This design was run with a modified .lib file in place of the original IHP SG13G2 PDK's. Gate delays, capacitances and power were changed (see the excerpt below), so these are not the results of the original IHP SG13G2. The PDK's .lef, .gds and wire RC files are unchanged.

==> config.mk <==
export PLATFORM = ihp-sg13g2
export DESIGN_NAME = rocket_retire_trace_buf
export DESIGN_NICKNAME = d
export VERILOG_FILES = /design/src/rtl/rocket_trace_pkg.sv /design/src/rtl/rocket_trace_fifo.sv /design/src/rtl/rocket_retire_trace_buf.sv
export SDC_FILE = /design/constraint.sdc
export NUM_CORES = 1
export LEC_CHECK = 0
export ABC_AREA = 1
export BUFFER_PORTS_ARGS = -buffer_cell sg13g2_buf_2
export CAP_MARGIN = 20
export CELL_PAD_IN_SITES_DETAIL_PLACEMENT = 1
export CELL_PAD_IN_SITES_GLOBAL_PLACEMENT = 1
export CORE_MARGIN = 20
export CORE_UTILIZATION = 45
export CTS_CLUSTER_DIAMETER = 100
export CTS_CLUSTER_SIZE = 8
export DETAILED_ROUTE_END_ITERATION = 12
export LIB_FILES = /design/modified/sg13g2_stdcell_typ_1p20V_25C.lib
export PLACE_DENSITY_LB_ADDON = 0.12
export SETUP_SLACK_MARGIN = 0.4
export SLEW_MARGIN = 20
export SYNTH_ARGS = -nofsm -noshare
export SYNTH_HDL_FRONTEND = slang
export SYNTH_SLANG_ARGS = --single-unit
==> constraint.sdc <==
create_clock -name clock -period 1.3 [get_ports clock]
set_clock_uncertainty 0.1 [all_clocks]
set_input_delay 0.13 -clock clock [delete_from_list [all_inputs] [get_ports clock]]
set_output_delay 0.13 -clock clock [all_outputs]
set_load 0.02 [all_outputs]
==> src/rtl/rocket_trace_pkg.sv <==
// Shared types and constants for the Rocket retire trace buffer.
// trace_entry_t is the default-width view of one buffered commit event.
package rocket_trace_pkg;

    localparam int DEF_PC_W   = 40;
    localparam int DEF_INSN_W = 32;
    localparam int DEF_SEQ_W  = 32;
    localparam int DEF_DROP_W = 16;

    localparam logic [1:0] PRIV_U = 2'd0;
    localparam logic [1:0] PRIV_S = 2'd1;
    localparam logic [1:0] PRIV_M = 2'd3;

    typedef struct packed {
        logic [DEF_PC_W-1:0]   pc;
        logic [DEF_INSN_W-1:0] insn;
        logic [1:0]            priv;
        logic [DEF_SEQ_W-1:0]  seq;
        logic [DEF_DROP_W-1:0] drops;
    } trace_entry_t;

endpackage

==> src/rtl/rocket_trace_fifo.sv <==
// Generic synchronous FIFO; full/empty are derived from the registered count,
// so a push at full or a pop at empty is ignored regardless of the other side.
module rocket_trace_fifo
    import rocket_trace_pkg::*;
#(
    parameter int  DEPTH = 16,
    parameter type T     = logic [7:0]
) (
    input  logic                     clock,
    input  logic                     reset,
    input  logic                     clear,
    input  logic                     push,
    input  logic                     pop,
    input  T                         wr_data,
    output T                         rd_data,
    output logic                     full,
    output logic                     empty,
    output logic [$clog2(DEPTH):0]   count
);

    localparam int AW = $clog2(DEPTH);
    localparam int CW = AW + 1;

    T               mem [DEPTH];
    logic [AW-1:0]  wr_ptr;
    logic [AW-1:0]  rd_ptr;
    logic           do_push;
    logic           do_pop;

    assign full    = (count == CW'(DEPTH));
    assign empty   = (count == '0);
    assign do_push = push & ~full & ~clear;
    assign do_pop  = pop & ~empty & ~clear;
    assign rd_data = mem[rd_ptr];

    always_ff @(posedge clock) begin
        if (reset || clear) begin
            wr_ptr <= '0;
            rd_ptr <= '0;
            count  <= '0;
        end else begin
            // Pointers wrap naturally because DEPTH is a power of two.
            if (do_push) wr_ptr <= wr_ptr + 1'b1;
            if (do_pop)  rd_ptr <= rd_ptr + 1'b1;
            count <= count + CW'(do_push) - CW'(do_pop);
        end
    end

    // NOTE: storage is deliberately not reset; validity is tracked by count.
    always_ff @(posedge clock) begin
        if (do_push) mem[wr_ptr] <= wr_data;
    end

endmodule

==> src/rtl/rocket_retire_trace_buf.sv <==
// Retire trace buffer: tags each captured commit with a sequence number and
// the count of drops preceding it, and queues it for a valid/ready consumer.
module rocket_retire_trace_buf
    import rocket_trace_pkg::*;
#(
    parameter int DEPTH  = 16,
    parameter int PC_W   = DEF_PC_W,
    parameter int INSN_W = DEF_INSN_W,
    parameter int SEQ_W  = DEF_SEQ_W,
    parameter int DROP_W = DEF_DROP_W
) (
    input  logic                     clock,
    input  logic                     reset,
    input  logic                     enable,
    input  logic                     flush,
    input  logic                     retire_valid,
    input  logic [PC_W-1:0]          retire_pc,
    input  logic [INSN_W-1:0]        retire_insn,
    input  logic [1:0]               retire_priv,
    output logic                     trace_valid,
    input  logic                     trace_ready,
    output logic [PC_W-1:0]          trace_pc,
    output logic [INSN_W-1:0]        trace_insn,
    output logic [1:0]               trace_priv,
    output logic [SEQ_W-1:0]         trace_seq,
    output logic [DROP_W-1:0]        trace_drops,
    output logic                     overflow,
    output logic [$clog2(DEPTH):0]   level
);

    // Same layout as trace_entry_t, but sized by this instance's parameters.
    typedef struct packed {
        logic [PC_W-1:0]   pc;
        logic [INSN_W-1:0] insn;
        logic [1:0]        priv;
        logic [SEQ_W-1:0]  seq;
        logic [DROP_W-1:0] drops;
    } entry_t;

    logic [SEQ_W-1:0]  seq_r;
    logic [DROP_W-1:0] drop_r;
    logic              capture;
    logic              accept;
    logic              drop;
    logic              fifo_full;
    logic              fifo_empty;
    entry_t            wr_entry;
    entry_t            rd_entry;

    assign capture     = retire_valid & enable & ~flush;
    assign accept      = capture & ~fifo_full;
    assign drop        = capture & fifo_full;
    assign trace_valid = ~fifo_empty;

    always_comb begin
        wr_entry.pc    = retire_pc;
        wr_entry.insn  = retire_insn;
        wr_entry.priv  = retire_priv;
        wr_entry.seq   = seq_r;
        wr_entry.drops = drop_r;
    end

    rocket_trace_fifo #(
        .DEPTH (DEPTH),
        .T     (entry_t)
    ) u_fifo (
        .clock   (clock),
        .reset   (reset),
        .clear   (flush),
        .push    (accept),
        .pop     (trace_ready),
        .wr_data (wr_entry),
        .rd_data (rd_entry),
        .full    (fifo_full),
        .empty   (fifo_empty),
        .count   (level)
    );

    // NOTE: sequential state uses non-blocking assignments only.
    always_ff @(posedge clock) begin
        if (reset) begin
            seq_r    <= '0;
            drop_r   <= '0;
            overflow <= 1'b0;
        end else begin
            if (capture) seq_r <= seq_r + 1'b1;
            if (flush) begin
                drop_r   <= '0;
                overflow <= 1'b0;
            end else if (accept) begin
                drop_r <= '0;
            end else if (drop) begin
                overflow <= 1'b1;
                if (drop_r != '1) drop_r <= drop_r + 1'b1;
            end
        end
    end

    assign trace_pc    = rd_entry.pc;
    assign trace_insn  = rd_entry.insn;
    assign trace_priv  = rd_entry.priv;
    assign trace_seq   = rd_entry.seq;
    assign trace_drops = rd_entry.drops;

endmodule

==> ihp-sg13g2_excerpts/config.mk <==
# From ihp-sg13g2/config.mk (excerpt)
# A value set with ?= is a default, which the design's own settings replace.
export DONT_USE_CELLS += \
sg13g2_lgcp_1 \
sg13g2_sighold \
sg13g2_slgcp_1 \
sg13g2_dfrbp_2
export CORE_MARGIN ?= 17.5
export PLACE_DENSITY ?= 0.65
export MIN_ROUTING_LAYER    ?= Metal2
export MAX_ROUTING_LAYER    ?= Metal5
==> ihp-sg13g2_excerpts/tech.lef <==
# From ihp-sg13g2/lef/sg13g2_tech.lef (excerpt)
LAYER Metal2
  TYPE ROUTING ;
  DIRECTION VERTICAL ;
  PITCH 0.48 ;
  WIDTH 0.20 ;
END Metal2
LAYER Metal3
  TYPE ROUTING ;
  DIRECTION HORIZONTAL ;
  PITCH 0.42 ;
  WIDTH 0.20 ;
END Metal3
LAYER Metal4
  TYPE ROUTING ;
  DIRECTION VERTICAL ;
  PITCH 0.48 ;
  WIDTH 0.20 ;
END Metal4
LAYER Metal5
  TYPE ROUTING ;
  DIRECTION HORIZONTAL ;
  PITCH 0.42 ;
  WIDTH 0.20 ;
END Metal5
# From ihp-sg13g2/lef/sg13g2_stdcell.lef (excerpt)
SITE CoreSite
  CLASS CORE ;
  SIZE 0.48 BY 3.78 ;
END CoreSite
==> ihp-sg13g2_excerpts/setRC.tcl <==
# From ihp-sg13g2/setRC.tcl (excerpt)
# Resistance in kohm and capacitance in pF, per um of wire. Final timing uses extracted values instead.
set_layer_rc -layer Metal2 -resistance 2.53519E-03 -capacitance 1.69121E-04
set_layer_rc -layer Metal3 -resistance 1.54329E-03 -capacitance 1.82832E-04
set_layer_rc -layer Metal4 -resistance 6.31424E-04 -capacitance 1.66454E-04
set_layer_rc -layer Metal5 -resistance 6.84051E-04 -capacitance 8.57431E-05
set_wire_rc -signal -resistance 2.07259E-03 -capacitance 1.73072E-04
set_wire_rc -clock -resistance 2.48603E-03 -capacitance 1.44812E-04
==> ihp-sg13g2_excerpts/modified/cells.lib <==
/* modified .lib (not the original values) */
/* An excerpt, not the whole library; the values are the modified ones that the flow read. It holds,
   for a selection of cell families, the type with the most instances after synthesis of the first
   run. It also covers part of the worst setup path after layout of the first run. Delay tables are
   given for some arcs of that path, cut to the rows and columns near its slews and loads. The other
   tables are samples, cut to their first index points. Other cells, attributes and tables are
   omitted. */
/* /design/modified/sg13g2_stdcell_typ_1p20V_25C.lib (modified) */
library (sg13g2_stdcell_typ_1p20V_25C) {
  delay_model : table_lookup;
  capacitive_load_unit (1,pf);
  leakage_power_unit : "1pW";
  time_unit : "1ns";
  voltage_unit : "1V";
  nom_voltage : 1.2;
  power_lut_template (POWER_7x7ds1) {
    variable_1 : input_transition_time;
    variable_2 : total_output_net_capacitance;
  }
  lu_table_template (TIMING_DELAY_7x7ds1) {
    variable_1 : input_net_transition;
    variable_2 : total_output_net_capacitance;
  }
  power_lut_template (passive_POWER_7x1ds1) {
    variable_1 : input_transition_time;
  }
  cell (sg13g2_a21oi_1) {
    area : 9.072;
    cell_leakage_power : 90.4368;
    pin (Y) {
      direction : "output";
      function : "!((A1*A2)+B1)";
      timing () {
        related_pin : "A1";
        timing_sense : negative_unate;
        timing_type : combinational;
        cell_fall (TIMING_DELAY_7x7ds1) {
          index_1 ("0.0186, 0.0966, 0.174");
          index_2 ("0.001, 0.0234");
          values ( \
            "0.0268513, 0.0913084", \
            "0.0466702, 0.119875", \
            "0.0590691, 0.145" \
          );
        }
      }
      internal_power () {
        related_pin : "B1";
        rise_power (POWER_7x7ds1) {
          index_1 ("0.0186, 0.0966, 0.174");
          index_2 ("0.001, 0.0234, 0.039");
          values ( \
            "0.00134492, 0.00161325, 0.0015885", \
            "0.00130927, 0.00146401, 0.00149281", \
            "0.00140162, 0.0014181, 0.00145378" \
          );
        }
      }
    }
    pin (A1) {
      direction : "input";
      capacitance : 0.00325503;
    }
    pin (A2) {
      direction : "input";
      capacitance : 0.00329345;
    }
    pin (B1) {
      direction : "input";
      capacitance : 0.00310855;
    }
  }
  cell (sg13g2_and2_1) {
    area : 9.072;
    cell_leakage_power : 158.251;
    pin (X) {
      direction : "output";
      function : "(A*B)";
      timing () {
        related_pin : "A";
        timing_sense : positive_unate;
        timing_type : combinational;
        cell_rise (TIMING_DELAY_7x7ds1) {
          index_1 ("0.0186, 0.0966, 0.174");
          index_2 ("0.001, 0.0234, 0.039");
          values ( \
            "0.0629826, 0.128328, 0.169846", \
            "0.0935628, 0.159833, 0.201278", \
            "0.11363, 0.180685, 0.222346" \
          );
        }
      }
    }
    pin (A) {
      direction : "input";
      capacitance : 0.00244086;
    }
    pin (B) {
      direction : "input";
      capacitance : 0.00243468;
    }
  }
  cell (sg13g2_buf_1) {
    area : 7.2576;
    cell_leakage_power : 90.4599;
    pin (X) {
      direction : "output";
      function : "A";
      timing () {
        related_pin : "A";
        timing_sense : positive_unate;
        timing_type : combinational;
        cell_rise (TIMING_DELAY_7x7ds1) {
          index_1 ("0.0186, 0.0966, 0.174");
          index_2 ("0.001, 0.0234, 0.039");
          values ( \
            "0.0447308, 0.103784, 0.143002", \
            "0.0746769, 0.134305, 0.173588", \
            "0.0934092, 0.153701, 0.192909" \
          );
        }
      }
    }
    pin (A) {
      direction : "input";
      capacitance : 0.00194652;
    }
  }
  cell (sg13g2_dfrbpq_1) {
    area : 48.9888;
    cell_leakage_power : 454.359;
    pin (Q) {
      direction : "output";
      function : "IQ";
    }
    pin (CLK) {
      direction : "input";
      capacitance : 0.00227114;
      internal_power () {
        rise_power (passive_POWER_7x1ds1) {
          index_1 ("0.0186, 0.0966, 0.174");
          values ( \
            "0.00773276, 0.00746235, 0.00748083" \
          );
        }
      }
    }
    pin (D) {
      direction : "input";
      capacitance : 0.00116409;
    }
    pin (RESET_B) {
      direction : "input";
      capacitance : 0.00417106;
    }
    ff (IQ,IQN) {
      clear : "RESET_B'";
      clocked_on : "CLK";
      next_state : "D";
    }
  }
  cell (sg13g2_dfrbpq_2) {
    area : 50.8032;
    pin (Q) {
      direction : "output";
      function : "IQ";
      timing () {
        related_pin : "CLK";
        timing_sense : non_unate;
        timing_type : rising_edge;
        cell_fall (TIMING_DELAY_7x7ds1) {
          index_1 ("0.0186, 0.0966, 0.174");
          index_2 ("0.001, 0.0468, 0.078");
          values ( \
            "0.140109, 0.192502, 0.221952", \
            "0.171673, 0.224006, 0.253488", \
            "0.192938, 0.245267, 0.274751" \
          );
        }
      }
    }
    pin (CLK) {
      direction : "input";
      capacitance : 0.00227883;
    }
    pin (D) {
      direction : "input";
      capacitance : 0.00116709;
    }
    pin (RESET_B) {
      direction : "input";
      capacitance : 0.00420719;
    }
    ff (IQ,IQN) {
      clear : "RESET_B'";
      clocked_on : "CLK";
      next_state : "D";
    }
  }
  cell (sg13g2_inv_1) {
    area : 5.4432;
    cell_leakage_power : 91.9847;
    pin (Y) {
      direction : "output";
      function : "!(A)";
    }
    pin (A) {
      direction : "input";
      capacitance : 0.00266673;
    }
  }
  cell (sg13g2_inv_8) {
    area : 18.144;
    pin (Y) {
      direction : "output";
      function : "!(A)";
      timing () {
        related_pin : "A";
        timing_sense : negative_unate;
        timing_type : combinational;
        cell_rise (TIMING_DELAY_7x7ds1) {
          index_1 ("0.0186, 0.0966");
          index_2 ("0.001, 0.1872");
          values ( \
            "0.0186181, 0.0964758", \
            "0.0342565, 0.144797" \
          );
        }
      }
    }
    pin (A) {
      direction : "input";
      capacitance : 0.0208792;
    }
  }
  cell (sg13g2_mux2_1) {
    area : 18.144;
    cell_leakage_power : 359.655;
    pin (X) {
      direction : "output";
      function : "(!S*A0)+(S*A1)";
      timing () {
        related_pin : "A0";
        timing_sense : positive_unate;
        timing_type : combinational;
        cell_rise (TIMING_DELAY_7x7ds1) {
          index_1 ("0.0186, 0.0966");
          index_2 ("0.001, 0.0234, 0.039");
          values ( \
            "0.0730967, 0.138437, 0.179507", \
            "0.105955, 0.171603, 0.212762" \
          );
        }
      }
    }
    pin (A0) {
      direction : "input";
      capacitance : 0.00297519;
    }
    pin (A1) {
      direction : "input";
      capacitance : 0.00308653;
    }
    pin (S) {
      direction : "input";
      capacitance : 0.00540383;
    }
  }
  cell (sg13g2_nand2_1) {
    area : 7.2576;
    cell_leakage_power : 64.9965;
    pin (Y) {
      direction : "output";
      function : "!(A*B)";
      timing () {
        related_pin : "A";
        timing_sense : negative_unate;
        timing_type : combinational;
        cell_rise (TIMING_DELAY_7x7ds1) {
          index_1 ("0.0186, 0.0966");
          index_2 ("0.001, 0.0234, 0.039");
          values ( \
            "0.0184016, 0.0703568, 0.105378", \
            "0.0354015, 0.104906, 0.141176" \
          );
        }
      }
    }
    pin (A) {
      direction : "input";
      capacitance : 0.00277049;
    }
    pin (B) {
      direction : "input";
      capacitance : 0.002859;
    }
  }
  cell (sg13g2_nor2_1) {
    area : 7.2576;
    cell_leakage_power : 88.7281;
    pin (Y) {
      direction : "output";
      function : "!(A+B)";
      timing () {
        related_pin : "A";
        timing_sense : negative_unate;
        timing_type : combinational;
        cell_rise (TIMING_DELAY_7x7ds1) {
          index_1 ("0.0186, 0.0966, 0.174");
          index_2 ("0.001, 0.0234");
          values ( \
            "0.0415284, 0.171188", \
            "0.0649545, 0.202", \
            "0.0776833, 0.228884" \
          );
        }
      }
    }
    pin (A) {
      direction : "input";
      capacitance : 0.00346638;
    }
    pin (B) {
      direction : "input";
      capacitance : 0.00332773;
    }
  }
  cell (sg13g2_o21ai_1) {
    area : 9.072;
    cell_leakage_power : 126.64;
    pin (Y) {
      direction : "output";
      function : "!((A1+A2)*B1)";
      timing () {
        related_pin : "A2";
        timing_sense : negative_unate;
        timing_type : combinational;
        cell_rise (TIMING_DELAY_7x7ds1) {
          index_1 ("0.0186, 0.0966");
          index_2 ("0.001, 0.0234");
          values ( \
            "0.0602383, 0.222855", \
            "0.0905343, 0.259552" \
          );
        }
      }
      internal_power () {
        related_pin : "B1";
        rise_power (POWER_7x7ds1) {
          index_1 ("0.0186, 0.0966, 0.174");
          index_2 ("0.001, 0.0234, 0.039");
          values ( \
            "0.000932116, 0.00121478, 0.00121058", \
            "0.000847703, 0.00108487, 0.00110632", \
            "0.000929313, 0.00100525, 0.0010803" \
          );
        }
      }
    }
    pin (A1) {
      direction : "input";
      capacitance : 0.00310183;
    }
    pin (A2) {
      direction : "input";
      capacitance : 0.00307335;
    }
    pin (B1) {
      direction : "input";
      capacitance : 0.00295286;
    }
  }
  cell (sg13g2_tiehi) {
    area : 7.2576;
    cell_leakage_power : 49.3562;
    pin (L_HI) {
      direction : "output";
      function : "1";
    }
  }
  cell (sg13g2_xnor2_1) {
    area : 14.5152;
    cell_leakage_power : 272.674;
    pin (Y) {
      direction : "output";
      function : "!(A^B)";
      timing () {
        related_pin : "A";
        timing_sense : non_unate;
        timing_type : combinational;
        cell_rise (TIMING_DELAY_7x7ds1) {
          index_1 ("0.0186, 0.0966");
          index_2 ("0.001, 0.0234");
          values ( \
            "0.0353575, 0.12117", \
            "0.0532596, 0.142079" \
          );
        }
      }
    }
    pin (A) {
      direction : "input";
      capacitance : 0.00522826;
    }
    pin (B) {
      direction : "input";
      capacitance : 0.00473213;
    }
  }
}
(results with the modified .lib)
Word level (Yosys, flattened, before mapping):

Memory sizes are Yosys's and may differ from the RTL's. A register that Yosys moved wholly into a read port is not among the register bits.
Index checks and enable logic that the tools add are counted.

* bits in writable memories: 1952
* register bits after elaboration: 62
* memories kept: 1
* output and inout bits: 129

Memory list
* u_fifo.mem: words 16, bits a word 122, read ports 1, clocked after Yosys merged registers in 1, wr ports 1, RTL line rocket_trace_fifo.sv:24 `T mem [DEPTH];`

* multiplexer cells: 4
* bitwise logic cells: 12
* add/subtract/negate cells: 6
* reductions and logical operators: 6
* eq/ne operators: 2

Operators by type and width (count)
* 32-bit by 1-bit adder with 32-bit output, second input constant: 1
* 16-bit by 1-bit adder with 16-bit output, second input constant: 1
* 16-bit != test, second input constant: 1
* 4-bit by 1-bit adder with 4-bit output, second input constant: 2
* 1-bit bitwise AND: 8
* 4-bit 2-to-1 mux: 2
* 5-bit by 1-bit adder with 5-bit output: 1
* 5-bit equality test, second input constant: 1
* 5-bit zero test: 1
* 5-bit by 1-bit subtractor with 5-bit output: 1
* 1-bit inverter: 4
* 2-bit AND reduction: 2
* 3-bit OR reduction: 1
* 1-bit 2-to-1 mux: 2
* 2-bit OR reduction: 1
* 1-bit logical OR: 1

Depth between registers and ports, before layout:

Gate-level depths: netlist of the first run.

* depth after elaboration: 7
* mapped depth: 15

Modules after synthesis:

Synthesis of the first run repeated with hierarchy kept, for this count alone.

* cell total of the unflattened synthesis: 10969
* area, all modules: 177089.6 µm²

By module, submodules not included
* rocket_trace_fifo: instances 1, area an instance 172883.8 µm², cells each 10699
* rocket_retire_trace_buf: instances 1, area an instance 4205.8 µm², cells each 270

Worst setup path after synthesis of the first run:

OpenSTA, ideal clock, no wires.

* kind: reg-to-reg
* start point: reg u_fifo.count[2]
* end point: mem u_fifo.mem[15][100] in the netlist's numbering
* arrival time: 1.074 ns
* period minus slack after synthesis: 1.281 ns
* required time: 1.093 ns
* stages on the path, launching flop included: 16
* path slack: 0.019 ns
* cells stage by stage: dfrbpq_1 buf_8 nor2_2 nand3_1 inv_2 nand2_1 nand2_1 inv_4 nand2_2 nor2_2 nand2_1 buf_2 buf_8 buf_16 buf_16 o21ai_1

* cells in the longest elaborated chain, start to end: 7

Ends and longest elaborated chain
* start: declaration: RTL line rocket_trace_fifo.sv:18 `output logic [$clog2(DEPTH):0] count`
* start signal: assignment: RTL line rocket_trace_fifo.sv:45 `count <= count + CW'(do_push) - CW'(do_pop);`
* 5-bit equality test *: RTL line rocket_trace_fifo.sv:30 `assign full = (count == CW'(DEPTH));`
* 1-bit inverter *: RTL line rocket_trace_fifo.sv:32, rocket_retire_trace_buf.sv:51
* 1-bit bitwise AND: RTL line rocket_retire_trace_buf.sv:51 `assign accept = capture & ~fifo_full;`
* 1-bit bitwise AND * (2 in a row): RTL line rocket_trace_fifo.sv:32 `assign do_push = push & ~full & ~clear;`
* 1-bit 2-to-1 mux *: RTL line rocket_trace_fifo.sv:51 `if (do_push) mem[wr_ptr] <= wr_data;`
* 1-bit 2-to-1 mux (implied by the code) *: RTL line rocket_trace_fifo.sv:51
* end: declaration: RTL line rocket_trace_fifo.sv:24

Every way passes the cells marked *; elsewhere a longest branch is shown, timed or not.

The excerpt's cells in the synthesized netlist of the first run:

Instances and area
* o21ai_1: count 2279, area of all instances 20675.1 µm²
* dfrbpq_1: count 2018, area of all instances 98859.4 µm²
* nand2_1: count 1696, area of all instances 12308.9 µm²
* a21oi_1: count 1497, area of all instances 13580.8 µm²
* inv_1: count 736, area of all instances 4006.2 µm²
* nor2_1: count 689, area of all instances 5000.5 µm²
* buf_1: count 563, area of all instances 4086.0 µm²
* mux2_1: count 78, area of all instances 1415.2 µm²
* and2_1: count 59, area of all instances 535.2 µm²
* xnor2_1: count 11, area of all instances 159.7 µm²
* tiehi: count 1, area of all instances 7.3 µm²
* other types (21): count 1408, area of all instances 17371.7 µm²
* total: count 11035, area of all instances 178006.0 µm²

Worst setup path after layout of the first run, arc by arc:

Extracted parasitics: loads include the wires, and delays are computed at the effective capacitance, not at the whole load.

* kind: reg-to-output
* clock arrival at the launching flip-flop: 0.3933 ns

Arc by arc
* dfrbpq_2: pins CLK->Q, edge in and out rise->fall, input wire delay 0.0000 ns, slew at the input 0.0208 ns, fanout 3, output load 0.0468 pF, arc delay 0.1930 ns, arrival at the output 0.5863 ns
* inv_8: pins A->Y, edge in and out fall->rise, input wire delay 0.0005 ns, slew at the input 0.0680 ns, fanout 6, output load 0.1482 pF, arc delay 0.1030 ns, arrival at the output 0.6897 ns
* buf_8: pins A->X, edge in and out rise->rise, input wire delay 0.0056 ns, slew at the input 0.1048 ns, fanout 6, output load 0.0615 pF, arc delay 0.1078 ns, arrival at the output 0.8031 ns
* buf_4: pins A->X, edge in and out rise->rise, input wire delay 0.0015 ns, slew at the input 0.0408 ns, fanout 8, output load 0.0424 pF, arc delay 0.1048 ns, arrival at the output 0.9094 ns
* buf_1: pins A->X, edge in and out rise->rise, input wire delay 0.0005 ns, slew at the input 0.0517 ns, fanout 4, output load 0.0210 pF, arc delay 0.1104 ns, arrival at the output 1.0202 ns
* o21ai_1: pins A2->Y, edge in and out rise->fall, input wire delay 0.0002 ns, slew at the input 0.0838 ns, fanout 1, output load 0.0047 pF, arc delay 0.0782 ns, arrival at the output 1.0986 ns
* o21ai_1: pins A2->Y, edge in and out fall->rise, input wire delay 0.0000 ns, slew at the input 0.0504 ns, fanout 1, output load 0.0041 pF, arc delay 0.0957 ns, arrival at the output 1.1944 ns
* a21oi_1: pins A1->Y, edge in and out rise->fall, input wire delay 0.0000 ns, slew at the input 0.0822 ns, fanout 1, output load 0.0112 pF, arc delay 0.0756 ns, arrival at the output 1.2700 ns
* o21ai_1: pins A1->Y, edge in and out fall->rise, input wire delay 0.0002 ns, slew at the input 0.0605 ns, fanout 1, output load 0.0057 pF, arc delay 0.1187 ns, arrival at the output 1.3889 ns
* buf_2: pins A->X, edge in and out rise->rise, input wire delay 0.0001 ns, slew at the input 0.0960 ns, fanout 1, output load 0.0118 pF, arc delay 0.0990 ns, arrival at the output 1.4880 ns
* buf_2: pins A->X, edge in and out rise->rise, input wire delay 0.0003 ns, slew at the input 0.0338 ns, fanout 1, output load 0.0244 pF, arc delay 0.0892 ns, arrival at the output 1.5774 ns

* arrival time: 1.5779 ns
* required time: 1.0700 ns
* path slack: -0.5079 ns

(results with the modified .lib)
==> impl_metrics.env, run 1 <==
export IMPL_status="finished with violations"
export IMPL_violations="fanout limit, setup timing"
export IMPL_core_region_area_sq_mm=0.3919
export IMPL_wl_metal4_microns=10110
export IMPL_htree_num_levels=6
export IMPL_ys_seq_elements=2018
export IMPL_vias_per_cell=5.768
export IMPL_ys_top_cells_by_area="dfrbpq_1 (56%), o21ai_1 (12%), a21oi_1 (7.6%)"
export IMPL_hold_class="primary input to flop"
export IMPL_critPathRequiredTime_ns=1.07
export IMPL_synth_mux_area_frac=0.007950
export IMPL_clkTransAtPathRegs_ns=0.02
export IMPL_ir_drop_mv=23.86
export IMPL_crit_path_cell_trace="inv_8 > buf_8 > buf_4 > buf_1 > o21ai_1 > o21ai_1 > a21oi_1 > o21ai_1 > buf_2 > buf_2"
export IMPL_end_kind="primary output"
export IMPL_antenna_found_initial=3
export IMPL_drv_fanout=2
export IMPL_drt_total_wl_microns=455700
export IMPL_worstPathMaxFanout=8
export IMPL_synth_cell_type_count=32
export IMPL_fin_cells=14770
export IMPL_syn_inst=11040
export IMPL_grtUsageTotal=0.1262
export IMPL_die_w_microns=668.9
export IMPL_rsz0062_at_grt="yes"
export IMPL_initial_utilization=0.4542
export IMPL_critical_path_class="flop to primary output"
export IMPL_dp_cells=14270
export IMPL_wl_metal3_microns=192900
export IMPL_postLayoutCoreUtil=0.5860
export IMPL_place_gp_congestion=0.4734
export IMPL_taps=0
export IMPL_yosysTopAreaCell="dfrbpq_1"
export IMPL_cts_sinks=2018
export IMPL_synth_comb_area_leader="compound AO/OA/AOI/OAI gates"
export IMPL_drt_iter0_drc=3808
export IMPL_start_kind="flop"
export IMPL_grt_pass1_wl_microns=674800
export IMPL_synth_compound_area_share=0.1995
export IMPL_dp_slack_ns=-0.6489
export IMPL_nFillCells=25520
export IMPL_fin_ws_ns=-0.5079
export IMPL_cts_buffers=334
export IMPL_setup_tns_ns=-473.29
export IMPL_area_delta_synth_final_pct=29.01
export IMPL_clockBufferDepth=4
export IMPL_grt_pass1_vias=89870
export IMPL_num_io_pins=209
export IMPL_io_buffers=208
export IMPL_tritoncts="built"
export IMPL_dr_pass1_iters=5
export IMPL_fin_crit_ns=1.808
export IMPL_overflow=0
export IMPL_p_per_area_mw_per_mm2=500.8
export IMPL_synth_xor_area_frac=0.0008970
export IMPL_max_freq_mhz=553.1
export IMPL_layout_nets=14840
export IMPL_power_mw=115.0
export IMPL_min_period_over_period=1.391
export IMPL_syn_area_per_cell_sq_um=16.13
export IMPL_path_common_cell="o21ai_1"
export IMPL_grt_max_degree=17
export IMPL_worstPathArrival_ns=1.58
export IMPL_syn_area_sq_mm=0.1780
export IMPL_die_h_microns=668.9
export IMPL_finalHoldViolations=0
export IMPL_min_from="flush"
export IMPL_max_stage_delay_ns=0.19
export IMPL_maxCapViolCount=0
export IMPL_slew_violations=0
export IMPL_clock_latency_ns=0.39
export IMPL_synth_commonest_cells="o21ai_1 (2,279), dfrbpq_1 (2,018), nand2_1 (1,696)"
export IMPL_ys_seq_area_frac=0.5554
export IMPL_wl_per_cell_microns=30.85
export IMPL_drcViolationCount=0
export IMPL_r2r_start="u_fifo.count[0]"
export IMPL_slowest_stage="dfrbpq_2"
export IMPL_worst_pin_slew_ns=0.3421
export IMPL_relSlewSlack=0.8636
export IMPL_rows=165
export IMPL_synth_top_area_frac=0.5554
export IMPL_ant_nets=0
export IMPL_die_area_sq_mm=0.4475
export IMPL_cts_hold_buf=91
export IMPL_wl_metal2_microns=252600
export IMPL_yosys_area_share_simple=0.1374
export IMPL_dr_total_vias=85210
export IMPL_power_leakage_nw=8851
export IMPL_synth_ff_type="dfrbpq_1"
export IMPL_ys_warn_count=1
export IMPL_cts_root_buf="buf_16"
export IMPL_drive_gt1_frac=0.2015
export IMPL_dp_hpwl_microns=346700
export IMPL_setup_viol=2077
export IMPL_synth_most_common_cell="o21ai_1"
==> logic make-up after synthesis <==
group	after synthesis
xor gates and xnor gates	11
other	1
buffers and inverters	1887
AOI/OAI and AO/OA	3883
DFF	2018
muxes	78
and+or+nand+nor	3157
==> flip-flops by register name, summed over array words and instances (netlist names), named ones only <==
| signal | count |
|---|---|
| u_fifo.count | 5 |
| u_fifo.mem | 1952 |
| overflow | 1 |
| u_fifo.rd_ptr | 4 |
| drop_r | 16 |
| u_fifo.wr_ptr | 4 |
| seq_r | 32 |
==> cell type report <==
type / count / area, sq um / area share
tie cells: 2018 / 14650 / 0.06378
flip-flops and latches: 2018 / 98870 / 0.4305
multi-input cells: 7129 / 67020 / 0.2918
clock inverters: 1 / 10.89 / 0.00004740
diodes: 8 / 43.55 / 0.0001896
repair buffers: 2510 / 29560 / 0.1287
inverters: 749 / 4197 / 0.01827
clock buffers: 339 / 15300 / 0.06664
==> worst paths after layout <==
check,end,slack (ns),cells past startpoint
setup / recovery,trace_pc[20],-0.51,10
hold / removal,u_fifo.wr_ptr[1],0.09,6
setup reg to reg,u_fifo.mem[9][12],-0.41,13
hold reg to reg,u_fifo.mem[0][30],0.14,2
==> placed cells by master (no fill, tap or decap), types with 78 or more instances in the layout <==
master         synthesis  routed
nand3_1              394     394
a21oi_2                0     613
inv_1                736     724
dlygate4sd3_1          0      91
nor2_2                12     512
nand2_1             1696    1615
o21ai_1             2279    2279
buf_16                 7     446
buf_4                221     144
buf_8                187     227
a21oi_1             1497     884
tiehi                  1    2018
buf_2                160     892
a22oi_1               78      78
nand2_2               20     101
buf_1                563    1049
nor2_1               689     189
mux2_1                78      78
nand2b_1             235     235
dfrbpq_1            2018    2014
==> power breakdown <==
| group | internal [mW] | switching (mW) | total (mW) |
|---|---|---|---|
| Clock | 35.1 | 17.7 | 52.9 |
| Sequential | 57.9 | 0.244 | 58.1 |
| Combinational | 1.24 | 2.78 | 4.02 |
==> metrics by stage <==
step,area (sq um),hold slack (ns)
after floorplan,208200,0.1014
after global placement,203500,0.1142
final,229600,0.08656
after CTS,225600,-0.04870
after global routing,229600,-0.03802
after detailed placement,203500,0.1327
==> worst max-delay path: cells and delay by family, from the launching register on <==
kind | cells | cell delay (ns)
flip-flops | 1 | 0.19
AO/OA/AOI/OAI | 4 | 0.38
buffers and inverters | 6 | 0.61
==> layer usage <==
| layer | up-vias | share of wire | GRT usage |
|---|---|---|---|
| Metal1 | 43730 | - | - |
| Metal2 | 40150 | 0.55 | 0.3143 |
| Metal3 | 1324 | 0.42 | 0.1981 |
| Metal4 | 17 | 0.022 | 0.002966 |
| Metal5 | - | 0.00025 | 0 |
==> repair_timing <==
item	4_1_cts	5_1_grt
pin swaps	161	157
gates cloned	0	0
setup buffers	20	42
endpoints found under the setup margin	2145	2146
gates resized for setup	768	374
hold endpoints to repair	719	5
Note: power is estimated with default switching activity, not from simulation.
==> run 2, diff against run 1 <==
Settings changed: REMOVE_ABC_BUFFERS set to 1.
(results with the modified .lib)
==> run 2 against run 1 <==
  * The flow still finishes with violations (fanout limit, setup timing)
  * Flip-flop and latch count is the same
  * Combinational power decreased by 6.0%
  * Clock power barely moved
  * Final cell count is 0.37% lower
  * Critical path type unchanged
  * Highest routed layer unchanged
==> impl_metrics.env, run 2 (synthesis results as in run 1) <==
export IMPL_status="finished with violations"
export IMPL_violations="fanout limit, setup timing"
export IMPL_hold_class="primary input to flop"
export IMPL_relSlewSlack=0.8679
export IMPL_reg_largest_list="u_fifo.mem: 1952 flops, seq_r: 32 flops, drop_r: 16 flops"
export IMPL_taps=0
export IMPL_largest_reg_flops=1952
export IMPL_clkTransAtPathRegs_ns=0.02
export IMPL_die_area_sq_mm=0.4475
export IMPL_setup_tns_ns=-619.72
export IMPL_setup_viol=2103
export IMPL_wl_metal4_microns=9514
export IMPL_power_leakage_nw=9129
export IMPL_grt_pass1_vias=89130
export IMPL_p_per_area_mw_per_mm2=517.7
export IMPL_clockBufferDepth=4
export IMPL_critical_path_class="flop to primary output"
export IMPL_wl_metal2_microns=244800
export IMPL_slew_violations=0
export IMPL_grtUsageTotal=0.1248
export IMPL_r2r_start="u_fifo.count[1]"
export IMPL_ant_nets=0
export IMPL_crit_path_cell_trace="inv_8 > buf_16 > buf_8 > buf_16 > buf_16 > a21oi_2 > o21ai_1 > a21oi_1 > a21oi_1 > o21ai_1 > buf_2 > buf_8"
export IMPL_clock_latency_ns=0.40
export IMPL_dp_hpwl_microns=341800
export IMPL_postLayoutCoreUtil=0.5658
export IMPL_io_buffers=208
export IMPL_antenna_found_initial=1
export IMPL_max_freq_mhz=536.5
export IMPL_finalHoldViolations=0
export IMPL_hold_ws_ns=0.04674
export IMPL_cts_buffers=334
export IMPL_dr_total_vias=85090
export IMPL_min_from="flush"
export IMPL_drive_gt1_frac=0.1182
export IMPL_end_kind="primary output"
export IMPL_final_common_cell="o21ai_1"
export IMPL_vias_per_cell=5.782
export IMPL_rsz0062_at_grt="yes"
export IMPL_cts_root_buf="buf_16"
export IMPL_area_delta_synth_final_pct=24.56
export IMPL_drt_iter0_drc=4015
export IMPL_cp_top_family="buffers and inverters"
export IMPL_grt_pass1_wl_microns=668200
export IMPL_drcViolationCount=0
export IMPL_fin_cells=14720
export IMPL_drt_total_wl_microns=449700
export IMPL_n_antenna_cell=0
export IMPL_drv_fanout=1
export IMPL_wl_metal3_microns=195300
export IMPL_tritoncts="built"
export IMPL_path_common_cell="buf_16"
export IMPL_top_register="u_fifo.mem"
export IMPL_dr_pass1_iters=5
export IMPL_overflow=0
export IMPL_top_layer="Metal5"
export IMPL_fin_crit_ns=1.864
export IMPL_num_io_pins=209
export IMPL_wl_per_cell_microns=30.55
export IMPL_critPathRequiredTime_ns=1.07
export IMPL_die_h_microns=668.9
export IMPL_cts_sinks=2018
export IMPL_htree_num_levels=6
export IMPL_fin_ws_ns=-0.5639
export IMPL_nFillCells=26040
export IMPL_worstPathArrival_ns=1.63
export IMPL_maxCapViolCount=0
export IMPL_final_cell_mix="o21ai_1 (2,279), tiehi (2,018), dfrbpq_1 (2,013), nand2_1 (1,670), a21oi_1 (1,471)"
export IMPL_min_period_over_period=1.434
export IMPL_cts_hold_buf=103
export IMPL_rows=165
export IMPL_layout_nets=14790
export IMPL_crit_buf_inv=7
export IMPL_ir_drop_mv=18.63
export IMPL_grt_max_degree=17
export IMPL_worstPathMaxFanout=8
export IMPL_core_region_area_sq_mm=0.3919
export IMPL_max_stage_delay_ns=0.28
export IMPL_initial_utilization=0.4542
export IMPL_start_kind="flop"
export IMPL_place_gp_congestion=0.4721
export IMPL_slowest_stage="o21ai_1"
export IMPL_dp_cells=14230
export IMPL_dp_slack_ns=-0.7943
export IMPL_die_w_microns=668.9
export IMPL_worst_pin_slew_ns=0.3311
run 2: cell types whose count changed in the layout (fill, tap and decap cells not counted), sizes merged:
| cell | change |
|---|---|
| antennanp | -8 |
| buf | -59 |
| dlygate4sd3 | +12 |
run 2: routing by layer:
layer	track usage	vias up
Metal3	0.2009	1366
Metal2	0.3063	40110
Metal5	0	-
Metal1	-	43610
Metal4	0.001497	6
run 2: cell type report:
type | instances | area (sq um) | area share
Sequential cell | 2018 | 98870 | 0.4459
Clock inverter | 1 | 10.89 | 0.00004910
Inverter | 749 | 4140 | 0.01867
Multi-Input combinational cell | 7129 | 61800 | 0.2787
Timing Repair Buffer | 2464 | 26960 | 0.1216
Clock buffer | 338 | 15300 | 0.06898
Tie cell | 2018 | 14650 | 0.06605
run 2: final timing paths:
| kind | end | slack, ns | cells after the start |
|---|---|---|---|
| max | trace_seq[12] | -0.56 | 12 |
| min | u_fifo.wr_ptr[1] | 0.05 | 6 |
| max reg2reg | u_fifo.mem[14][35] | -0.48 | 14 |
| min reg2reg | flop | 0.12 | 1 |
run 2: worst min-delay path, stage by stage:
cell	delay, ns
buf_2	0.06
buf_1	0.06
nor2_1	0.04
buf_2	0.13
nand2_1	0.06
a21oi_1	0.02
run 2: timing repair:
action	4_1_cts	5_1_grt
endpoints found under the setup margin	2146	2147
resized for setup	372	552
hold endpoints to repair	742	4
setup buffers	0	48
gates cloned	0	0
pin swaps	23	169
run 2: power breakdown:
| part | switching, mW | total, mW | internal, mW |
|---|---|---|---|
| Clock | 17.8 | 52.9 | 35.1 |
| Sequential | 0.245 | 58.1 | 57.9 |
| Combinational | 2.64 | 3.78 | 1.14 |
run 2: per-stage QoR:
stage / instance area (sq um) / power, mW
CTS: 216700 / 114.6
global route: 221700 / 117.8
floorplan: 179200 / 60.33
global placement: 197900 / 61.57
detailed placement: 197900 / 61.68
finish: 221700 / 114.8
